## config.mk

```make
export PLATFORM = asap7
export DESIGN_NAME = sum_arbiter
export DESIGN_NICKNAME = d
export VERILOG_FILES = /design/src/rtl/fun_pkg.sv /design/src/rtl/rr_pick.sv /design/src/rtl/sum.sv /design/src/rtl/sum_arbiter.sv
export SDC_FILE = /design/constraint.sdc
export NUM_CORES = 1
export LEC_CHECK = 0
export BUFFER_PORTS_ARGS = -buffer_cell BUFx2_ASAP7_75t_R
export CAP_MARGIN = 20
export CORE_UTILIZATION = 53
export CORNER = BC
export DETAILED_ROUTE_END_ITERATION = 6
export PLACE_DENSITY = 0.89
export SETUP_SLACK_MARGIN = 50.0
export SLEW_MARGIN = 15
export SYNTH_ARGS = -nofsm -noshare
export SYNTH_HDL_FRONTEND = slang
export SYNTH_SLANG_ARGS = --single-unit
```

## constraint.sdc

```tcl
# times in ps, capacitances in fF
create_clock -name clk -period 1280 [get_ports clk]
set_clock_uncertainty 10 [all_clocks]
set_input_delay 256 -clock clk [delete_from_list [all_inputs] [get_ports clk]]
set_output_delay 256 -clock clk [all_outputs]
set_load 10 [all_outputs]
```

## src/rtl/fun_pkg.sv

```systemverilog
// Shared constants for the arithmetic-unit cluster and the adder arbiter.
package fun_pkg;

  // Default adder width and number of units that share the adder
  localparam int SUM_W = 16;
  localparam int ARB_N = 3;

  // Arbiter ownership state
  typedef enum logic {
    IDLE  = 1'b0,
    OWNED = 1'b1
  } arb_state_t;

endpackage

```

## src/rtl/rr_pick.sv

```systemverilog
// Circular first-pending search: returns the first requester at or after
// 'start' whose request is set and which is not in the exclude mask.
module rr_pick #(
  parameter int N  = 3,
  parameter int IW = (N > 1) ? $clog2(N) : 1
) (
  input  logic [N-1:0]  req,
  input  logic [IW-1:0] start,
  input  logic [N-1:0]  excl,
  output logic [N-1:0]  onehot,
  output logic          found
);

  logic [IW-1:0] j;

  // Walk the ring once starting at 'start' and keep the first hit
  always_comb begin
    onehot = '0;
    found  = 1'b0;
    j      = '0;
    for (int k = 0; k < N; k++) begin
      j = IW'((int'(start) + k) % N);
      if (!found && req[j] && !excl[j]) begin
        onehot[j] = 1'b1;
        found     = 1'b1;
      end
    end
  end

endmodule

```

## src/rtl/sum.sv

```systemverilog
// Single combinational adder shared by the arithmetic units; carry is dropped.
module sum #(
  parameter int W = 16
) (
  input  logic [W-1:0] a,
  input  logic [W-1:0] b,
  output logic [W-1:0] s
);

  // Plain modular add, result truncated to W bits
  assign s = a + b;

endmodule

```

## src/rtl/sum_arbiter.sv

```systemverilog
// Round-robin owner of the shared 'sum' adder. A requester holds the adder
// for a burst while its req stays high; handover to the next pending
// requester happens on the release edge with no idle cycle. An optional
// hold limit forces rotation so one unit cannot starve the others.
module sum_arbiter
  import fun_pkg::*;
#(
  parameter int N        = ARB_N,
  parameter int W        = SUM_W,
  parameter int MAX_HOLD = 0
) (
  input  logic           clk,
  input  logic           rst,
  input  logic [N-1:0]   req,
  input  logic [N*W-1:0] a_i,
  input  logic [N*W-1:0] b_i,
  output logic [N-1:0]   gnt,
  output logic [W-1:0]   sum_o,
  output logic           busy,
  output logic [N-1:0]   wait_o
);

  localparam int IW        = (N > 1) ? $clog2(N) : 1;
  localparam int HW        = (MAX_HOLD > 1) ? $clog2(MAX_HOLD + 1) : 1;
  localparam int HOLD_LAST = (MAX_HOLD > 0) ? MAX_HOLD - 1 : 0;

  arb_state_t    state_q, state_d;
  logic [N-1:0]  gnt_q, gnt_d;
  logic [IW-1:0] ptr_q, ptr_d;
  logic [HW-1:0] hold_q, hold_d;
  logic [N-1:0]  wait_q;

  logic [IW-1:0] owner_idx;
  logic [IW-1:0] owner_next;
  logic [IW-1:0] pick_start;
  logic [N-1:0]  pick_oh;
  logic          pick_found;
  logic [IW-1:0] pick_next;
  logic          owner_req;
  logic          others_req;
  logic          preempt;

  logic [W-1:0]  a_sel, b_sel;

  // Decode the current owner index from the one-hot grant
  always_comb begin
    owner_idx = '0;
    for (int i = 0; i < N; i++) begin
      if (gnt_q[i]) owner_idx = IW'(i);
    end
  end

  assign owner_next = (owner_idx == IW'(N - 1)) ? '0 : owner_idx + IW'(1);

  // Idle grants search from ptr; handover/preempt searches after the owner.
  // In IDLE gnt_q is zero, so the exclude mask is harmless there.
  assign pick_start = (state_q == IDLE) ? ptr_q : owner_next;

  rr_pick #(
    .N  (N),
    .IW (IW)
  ) u_pick (
    .req    (req),
    .start  (pick_start),
    .excl   (gnt_q),
    .onehot (pick_oh),
    .found  (pick_found)
  );

  // Pointer value to store after granting the picked requester (wraps to 0)
  always_comb begin
    pick_next = '0;
    for (int i = 0; i < N; i++) begin
      if (pick_oh[i]) pick_next = (i == N - 1) ? '0 : IW'(i + 1);
    end
  end

  assign owner_req  = |(req & gnt_q);
  assign others_req = |(req & ~gnt_q);
  // '>=' rather than '==' so a saturated counter still yields to a
  // requester that arrives after the owner has exceeded the limit.
  assign preempt    = (MAX_HOLD > 0) && (hold_q >= HW'(HOLD_LAST)) && others_req;

  // Next-state: grant, release/handover, forced rotation, hold counting
  always_comb begin
    state_d = state_q;
    gnt_d   = gnt_q;
    ptr_d   = ptr_q;
    hold_d  = hold_q;
    case (state_q)
      IDLE: begin
        if (pick_found) begin
          gnt_d   = pick_oh;
          ptr_d   = pick_next;
          hold_d  = '0;
          state_d = OWNED;
        end
      end
      OWNED: begin
        if (!owner_req || preempt) begin
          if (pick_found) begin
            gnt_d  = pick_oh;
            ptr_d  = pick_next;
            hold_d = '0;
          end else begin
            gnt_d   = '0;
            hold_d  = '0;
            state_d = IDLE;
          end
        end else if ((MAX_HOLD > 0) && (hold_q < HW'(MAX_HOLD))) begin
          hold_d = hold_q + HW'(1);
        end
      end
    endcase
  end

  // Control registers; async reset drops any grant immediately
  always_ff @(posedge clk or posedge rst) begin
    if (rst) begin
      state_q <= IDLE;
      gnt_q   <= '0;
      ptr_q   <= '0;
      hold_q  <= '0;
      wait_q  <= '0;
    end else begin
      state_q <= state_d;
      gnt_q   <= gnt_d;
      ptr_q   <= ptr_d;
      hold_q  <= hold_d;
      wait_q  <= req & ~gnt_d;
    end
  end

  // AND-OR operand mux keyed by the one-hot grant; zero operands when idle
  always_comb begin
    a_sel = '0;
    b_sel = '0;
    for (int i = 0; i < N; i++) begin
      a_sel = a_sel | (a_i[i*W +: W] & {W{gnt_q[i]}});
      b_sel = b_sel | (b_i[i*W +: W] & {W{gnt_q[i]}});
    end
  end

  sum #(
    .W (W)
  ) u_sum (
    .a (a_sel),
    .b (b_sel),
    .s (sum_o)
  );

  assign gnt    = gnt_q;
  assign busy   = |gnt_q;
  assign wait_o = wait_q;

endmodule

```

==> results.py, run 1 <==
metrics = {
    "route": {
        "num_vias": 3400,
        "via_per_inst": 7.265,
        "wirelength_um": 870,
        "first_pass_iters": 4,
        "drt.antenna.violating_nets": 0,
        "detail_route.iter0.violations": 85,
        "wl_per_cell_um": 1.859,
        "drc": 0,
    },
    "worst_setup_path": {
        "cp_top_family": "compound AO/OA/AOI/OAI gates",
        "path_cells": "BUFx2 > AO222x2 > AND2x2 > FAx1 > INVx1 > MAJx2 > AO21x1 > OA221x2 > AOI211x1 > AOI211x1 > OA211x2 > NOR2x2 > FAx1 > XNOR2x2 > BUFx2",
        "r2r-end": "wait_o[1]",
        "crit_slowest_cell": "OA211x2",
        "cp-start-kind": "input port",
        "end_kind": "output port",
        "slowest_delay_ps": 41,
        "timing.rr.start": "gnt[1]",
        "cp_max_fo": 4,
        "criticalPathCategory": "input port to output port",
        "reg2regPathDepth": 9,
        "path_buf_inv": 3,
        "worstPathRequired_ps": 1014,
        "worst_ep_arrival_time_ps": 563,
        "rrSetupSlack_ps": 919,
    },
    "synth": {
        "synthTopCellsByArea": "DFFASRHQNx1 10%, XNOR2x2 9.0%, AO222x2 8.2%, INVx1 5.0%, AOI21x1 4.8%",
        "ys_ff_latch": 9,
        "avgSynthCellArea_um2": 0.1164,
        "synth_cell_types": 39,
        "synth_top_area_cell": "DFFASRHQNx1",
        "syn-cell-area_um2": 34.00,
        "synthCells": 292,
        "ys_seq_area_share_pct": 10.03,
        "ys_async_sr_fraction_pct": 100.0,
        "synth.top_cell.area_share_pct": 10.03,
        "ys_warn_count": 1,
        "synthFlopType": "DFFASRHQNx1",
    },
    "timing": {
        "fin_crit_ps": 829.0,
        "period_share_pct": 64.77,
        "finalHoldViolations": 0,
        "worst_pin_slew_ps": 166.3,
        "finalSetupTns_ps": 0,
        "rsz0062_at_grt": "false",
        "max_freq_ghz": 1.206,
        "setup_viol": 0,
        "slew_headroom_pct": 48.02,
        "maxSlewViolCount": 0,
    },
    "layout": {
        "post-route-cell-area_um2": 44.00,
        "fillers": 352,
        "utilization_pct": 70.80,
        "final_common_cell": "BUFx2",
        "syn_to_final_growth_pct": 29.42,
        "fin_nets": 514,
        "fin_cells": 468,
        "drive_above_1_share_pct": 57.32,
        "antenna_cells": 0,
        "mostFrequentLayoutCells": "126 x BUFx2, 39 x INVx1, 19 x XNOR2x2, 17 x AND2x2, 17 x OR3x1",
    },
    "floorplanning": {
        "dieArea_um2": 100.2,
        "ioPinCount": 124,
        "die_h_um": 10.01,
        "core_um2": 62.15,
        "die_w_um": 10.01,
        "start_util_pct": 54.70,
        "rows": 29,
    },
    "place": {
        "io_buffers": 123,
        "dp_cells": 464,
        "dp_hpwl_um": 734.1,
        "finalWeightedCongestion": 0.5624,
        "dpl_cell_area_um2": 43.55,
    },
    "global_route": {
        "gr-total-overflow": 0,
        "grt_pass1_vias": 3311,
        "grt.total_usage_pct": 10.53,
        "grt_max_degree": 33,
        "grt_pass1_wl_mm": 1.394,
    },
    "cts": {
        "root_buffer": "BUFx2",
        "clk_path_buf_depth": 2,
        "cts_tree": "built",
        "clk_pin_slew_ps": 15,
        "clk_latency_ps": 29,
        "numCtsBuffers": 3,
        "cts.sinks": 9,
        "htreeDepth": 1,
        "cts_hold_buf": 0,
        "post-cts-setup-buffers": 0,
        "cts_resized": 0,
    },
    "worst_hold_path": {
        "hold_path_end": "ptr_q[0]",
        "min-delay-start": "ptr_q[0]",
        "holdPathStages": 2,
        "hold_class": "register to register",
    },
    "run": {
        "drv_cap": 0,
    },
    "run_status": {
        "status": "finished, final reports clean",
    },
}
-- synthesized netlist by cell type, types with 4 or more instances --
cell type	n
OR3x1	17
DFFASRHQNx1	9
AO21x1	16
NOR2x1	12
OA211x2	10
AND2x2	17
XOR2x2	6
OA21x2	14
XNOR2x2	19
BUFx2	12
OAI21x1	7
MAJx2	4
OA222x2	6
AND3x1	7
OR2x2	8
AO222x2	16
INVx1	39
AO22x1	12
NAND2x1	13
AOI21x1	14
AO221x1	8
-- worst min-delay path, stage by stage, from the launching register on --
cell,delay [ps]
DFFASRHQNx1,53
NAND2x1,8
OA21x2,11
-- layout make-up --
| cell class | count | area [µm²] | share of cell area, % |
|---|---|---|---|
| clock buffers | 4 | 0.4520 | 1.027 |
| tie cells | 9 | 0.3937 | 0.8946 |
| multi-input cells | 225 | 27.29 | 62.03 |
| flip-flops and latches | 9 | 3.412 | 7.753 |
| repair buffers | 123 | 8.967 | 20.38 |
| well taps | 58 | 1.691 | 3.844 |
| inverters | 40 | 1.793 | 4.076 |
-- kinds of logic after synthesis --
| logic type | Yosys count | synth area share [%] |
|---|---|---|
| compound gates | 116 | 45.03 |
| simple gates | 78 | 20.71 |
| buf+inv | 57 | 9.563 |
| xor+xnor | 25 | 11.79 |
| flops | 9 | 10.03 |
| fa+ha+maj | 6 | 2.744 |
| other cells | 1 | 0.1286 |
-- flip-flops by register name (all words and copies together), names as in the netlist --
| signal | count |
|---|---|
| gnt | 3 |
| state_q | 1 |
| wait_o | 3 |
| ptr_q | 2 |
-- through the flow --
stage / hold slack [ps] / setup WS [ps]
6_report: 49.70 / 451.0
2_1_floorplan: 45.91 / 396.6
3_5_place_dp: 49.09 / 451.5
5_1_grt: 51.68 / 442.0
4_1_cts: 49.43 / 451.1
3_3_place_gp: 48.91 / 454.5
-- per-layer routing --
metal | routed length, µm | track usage (%) | vias up | share of wire (%)
M4 | 97 | 2.898 | 108 | 11
M5 | 107 | 6.638 | 0 | 12
M6 | 0 | 0 | 0 | 0
M7 | 0 | 0 | - | 0
M2 | 254 | 19.86 | 1712 | 29
M3 | 411 | 21.87 | 271 | 47
M1 | - | - | 1309 | -
-- worst max path at each step --
| stage | slack (ps) | from | to | cells after the start |
|---|---|---|---|---|
| after floorplan | 397 | a_i[32] | sum_o[14] | 12 |
| after global placement | 454 | a_i[32] | sum_o[15] | 15 |
| after global routing | 442 | a_i[32] | sum_o[15] | 15 |
| after CTS | 451 | a_i[32] | sum_o[15] | 15 |
| final | 451 | a_i[32] | sum_o[15] | 15 |
| after detailed placement | 452 | a_i[32] | sum_o[15] | 15 |
Power of run 1 is left out: the tool's default activity adds up to more than one toggle a clock period on the data nets, which glitch-free logic cannot reach.
==> run 2, diff against run 1 <==
Settings changed: CORE_UTILIZATION 53 to 45, PLACE_DENSITY 0.89 to 0.81.
Clock period 1280 ps to 754 ps, I/O delays scaled along.
==> run 2 against run 1 <==
Compared with the run above: setup slack got worse by 320 ps; cell area rose by 0.30%; highest routed layer unchanged; die area rose by 14%; register-to-register slack got worse by 520 ps; critical endpoint unchanged; non-clock buffer count rose by 2; global-route usage fell by 1.3 points; critical path depth did not move.
==> results.py, run 2 (synthesis gave the netlist of run 1 again) <==
metrics = {
    "run_status": {
        "status": "finished, final reports clean",
    },
    "cts": {
        "numCtsBuffers": 3,
        "clk_pin_slew_ps": 13,
        "post-cts-setup-buffers": 0,
        "cts_hold_buf": 0,
        "clk_latency_ps": 28,
        "cts.sinks": 9,
        "root_buffer": "BUFx2",
        "cts_tree": "built",
        "clk_path_buf_depth": 2,
        "htreeDepth": 1,
        "cts_resized": 0,
    },
    "route": {
        "wl_per_cell_um": 1.861,
        "wirelength_um": 882,
        "num_vias": 3360,
        "drt.antenna.violating_nets": 0,
        "detail_route.iter0.violations": 75,
        "first_pass_iters": 4,
        "via_per_inst": 7.089,
        "drc": 0,
    },
    "timing": {
        "rsz0062_at_grt": "false",
        "period_share_pct": 82.30,
        "max_freq_ghz": 1.611,
        "worst_pin_slew_ps": 100.4,
        "slew_headroom_pct": 68.62,
        "finalHoldViolations": 0,
        "fin_crit_ps": 620.6,
        "setup_viol": 0,
        "maxSlewViolCount": 0,
        "finalSetupTns_ps": 0,
    },
    "layout": {
        "fillers": 412,
        "final_common_cell": "BUFx2",
        "antenna_cells": 0,
        "post-route-cell-area_um2": 44.13,
        "mostFrequentLayoutCells": "127 x BUFx2, 39 x INVx1, 19 x XNOR2x2, 17 x AND2x2, 17 x OR3x1",
        "syn_to_final_growth_pct": 29.80,
        "seqCellArea_um2": 3.412,
        "multi_input_area_um2": 27.29,
        "utilization_pct": 61.03,
        "drive_above_1_share_pct": 57.52,
        "fin_nets": 516,
    },
    "worst_hold_path": {
        "hold_class": "register to register",
    },
    "floorplanning": {
        "die_h_um": 10.69,
        "start_util_pct": 47.02,
        "rows": 31,
        "ioPinCount": 124,
        "die_w_um": 10.69,
        "dieArea_um2": 114.3,
        "core_um2": 72.32,
    },
    "place": {
        "dp_hpwl_um": 750.6,
        "io_buffers": 123,
        "dpl_cell_area_um2": 43.84,
        "finalWeightedCongestion": 0.5553,
    },
    "global_route": {
        "grt_max_degree": 31,
        "grt.total_usage_pct": 9.240,
        "grt_pass1_wl_mm": 1.402,
        "gr-total-overflow": 0,
        "grt_pass1_vias": 3251,
    },
    "worst_setup_path": {
        "criticalPathCategory": "register to output port",
        "worstPathRequired_ps": 593,
        "slowest_delay_ps": 83,
        "cp_top_family": "compound AO/OA/AOI/OAI gates",
        "cp_max_fo": 30,
        "crit_slowest_cell": "DFFASRHQNx1",
        "cp-start-kind": "register",
        "path_buf_inv": 3,
        "worst_ep_arrival_time_ps": 460,
        "path_cells": "INVx4 > AO222x2 > AND2x2 > FAx1 > INVx1 > MAJx2 > AO21x1 > OA221x2 > AOI211x1 > AOI211x1 > OA211x2 > NOR2x2 > FAx1 > XNOR2x2 > BUFx2",
        "end_kind": "output port",
    },
    "run": {
        "drv_cap": 0,
    },
}
[run 2: cell count changes in the layout (fill, tap and decap cells not counted)]
| cell | change |
|---|---|
| BUFx12 | -1 |
| BUFx2 | +1 |
| BUFx3 | +2 |
[run 2: per-stage QoR]
step	hold WS [ps]	setup WS, ps	std cells
after floorplan	45.91	80.97	300
after global placement	49.41	140.3	470
after detailed placement	50.05	136.8	470
after CTS	50.51	133.9	474
after global routing	53.48	116.0	474
final	50.82	133.4	474
[run 2: path summary, 6_finish.rpt]
path	slack, ps	from	depth (start not counted)	end
min	51	ptr_q[0]	2	ptr_q[0]
max	133	gnt[2]	15	sum_o[15]
min in group asynchronous	123	rst	2	wait_o[2]
max reg2reg	402	gnt[2]	9	wait_o[1]
max in group asynchronous	600	rst	2	gnt[1]
min reg2reg	51	ptr_q[0]	2	ptr_q[0]
[run 2: routing by layer]
metal | global-route usage [%] | routed length, µm | vias up
M3 | 19.26 | 404 | 257
M7 | 0 | 0 | -
M6 | 0 | 0 | 0
M5 | 5.214 | 102 | 0
M4 | 2.056 | 82 | 100
M2 | 18.40 | 292 | 1690
M1 | - | - | 1313
[run 2: final cells by class]
type | instances | area share [%]
Tap cell | 62 | 4.096
Timing Repair Buffer | 125 | 20.71
Inverter | 40 | 4.063
Tie cell | 9 | 0.8920
Sequential cell | 9 | 7.730
Multi-Input combinational cell | 225 | 61.84
Clock buffer | 4 | 0.6607
[run 2: worst reg2reg max path: cells and delay by family (launching register included)]
family,cells,stage delay [ps]
and+or+nand+nor,3,69
AOI/OAI and AO/OA,5,133
buffers and inverters,1,44
DFF,1,83
Power of run 2 is left out for the same reason.
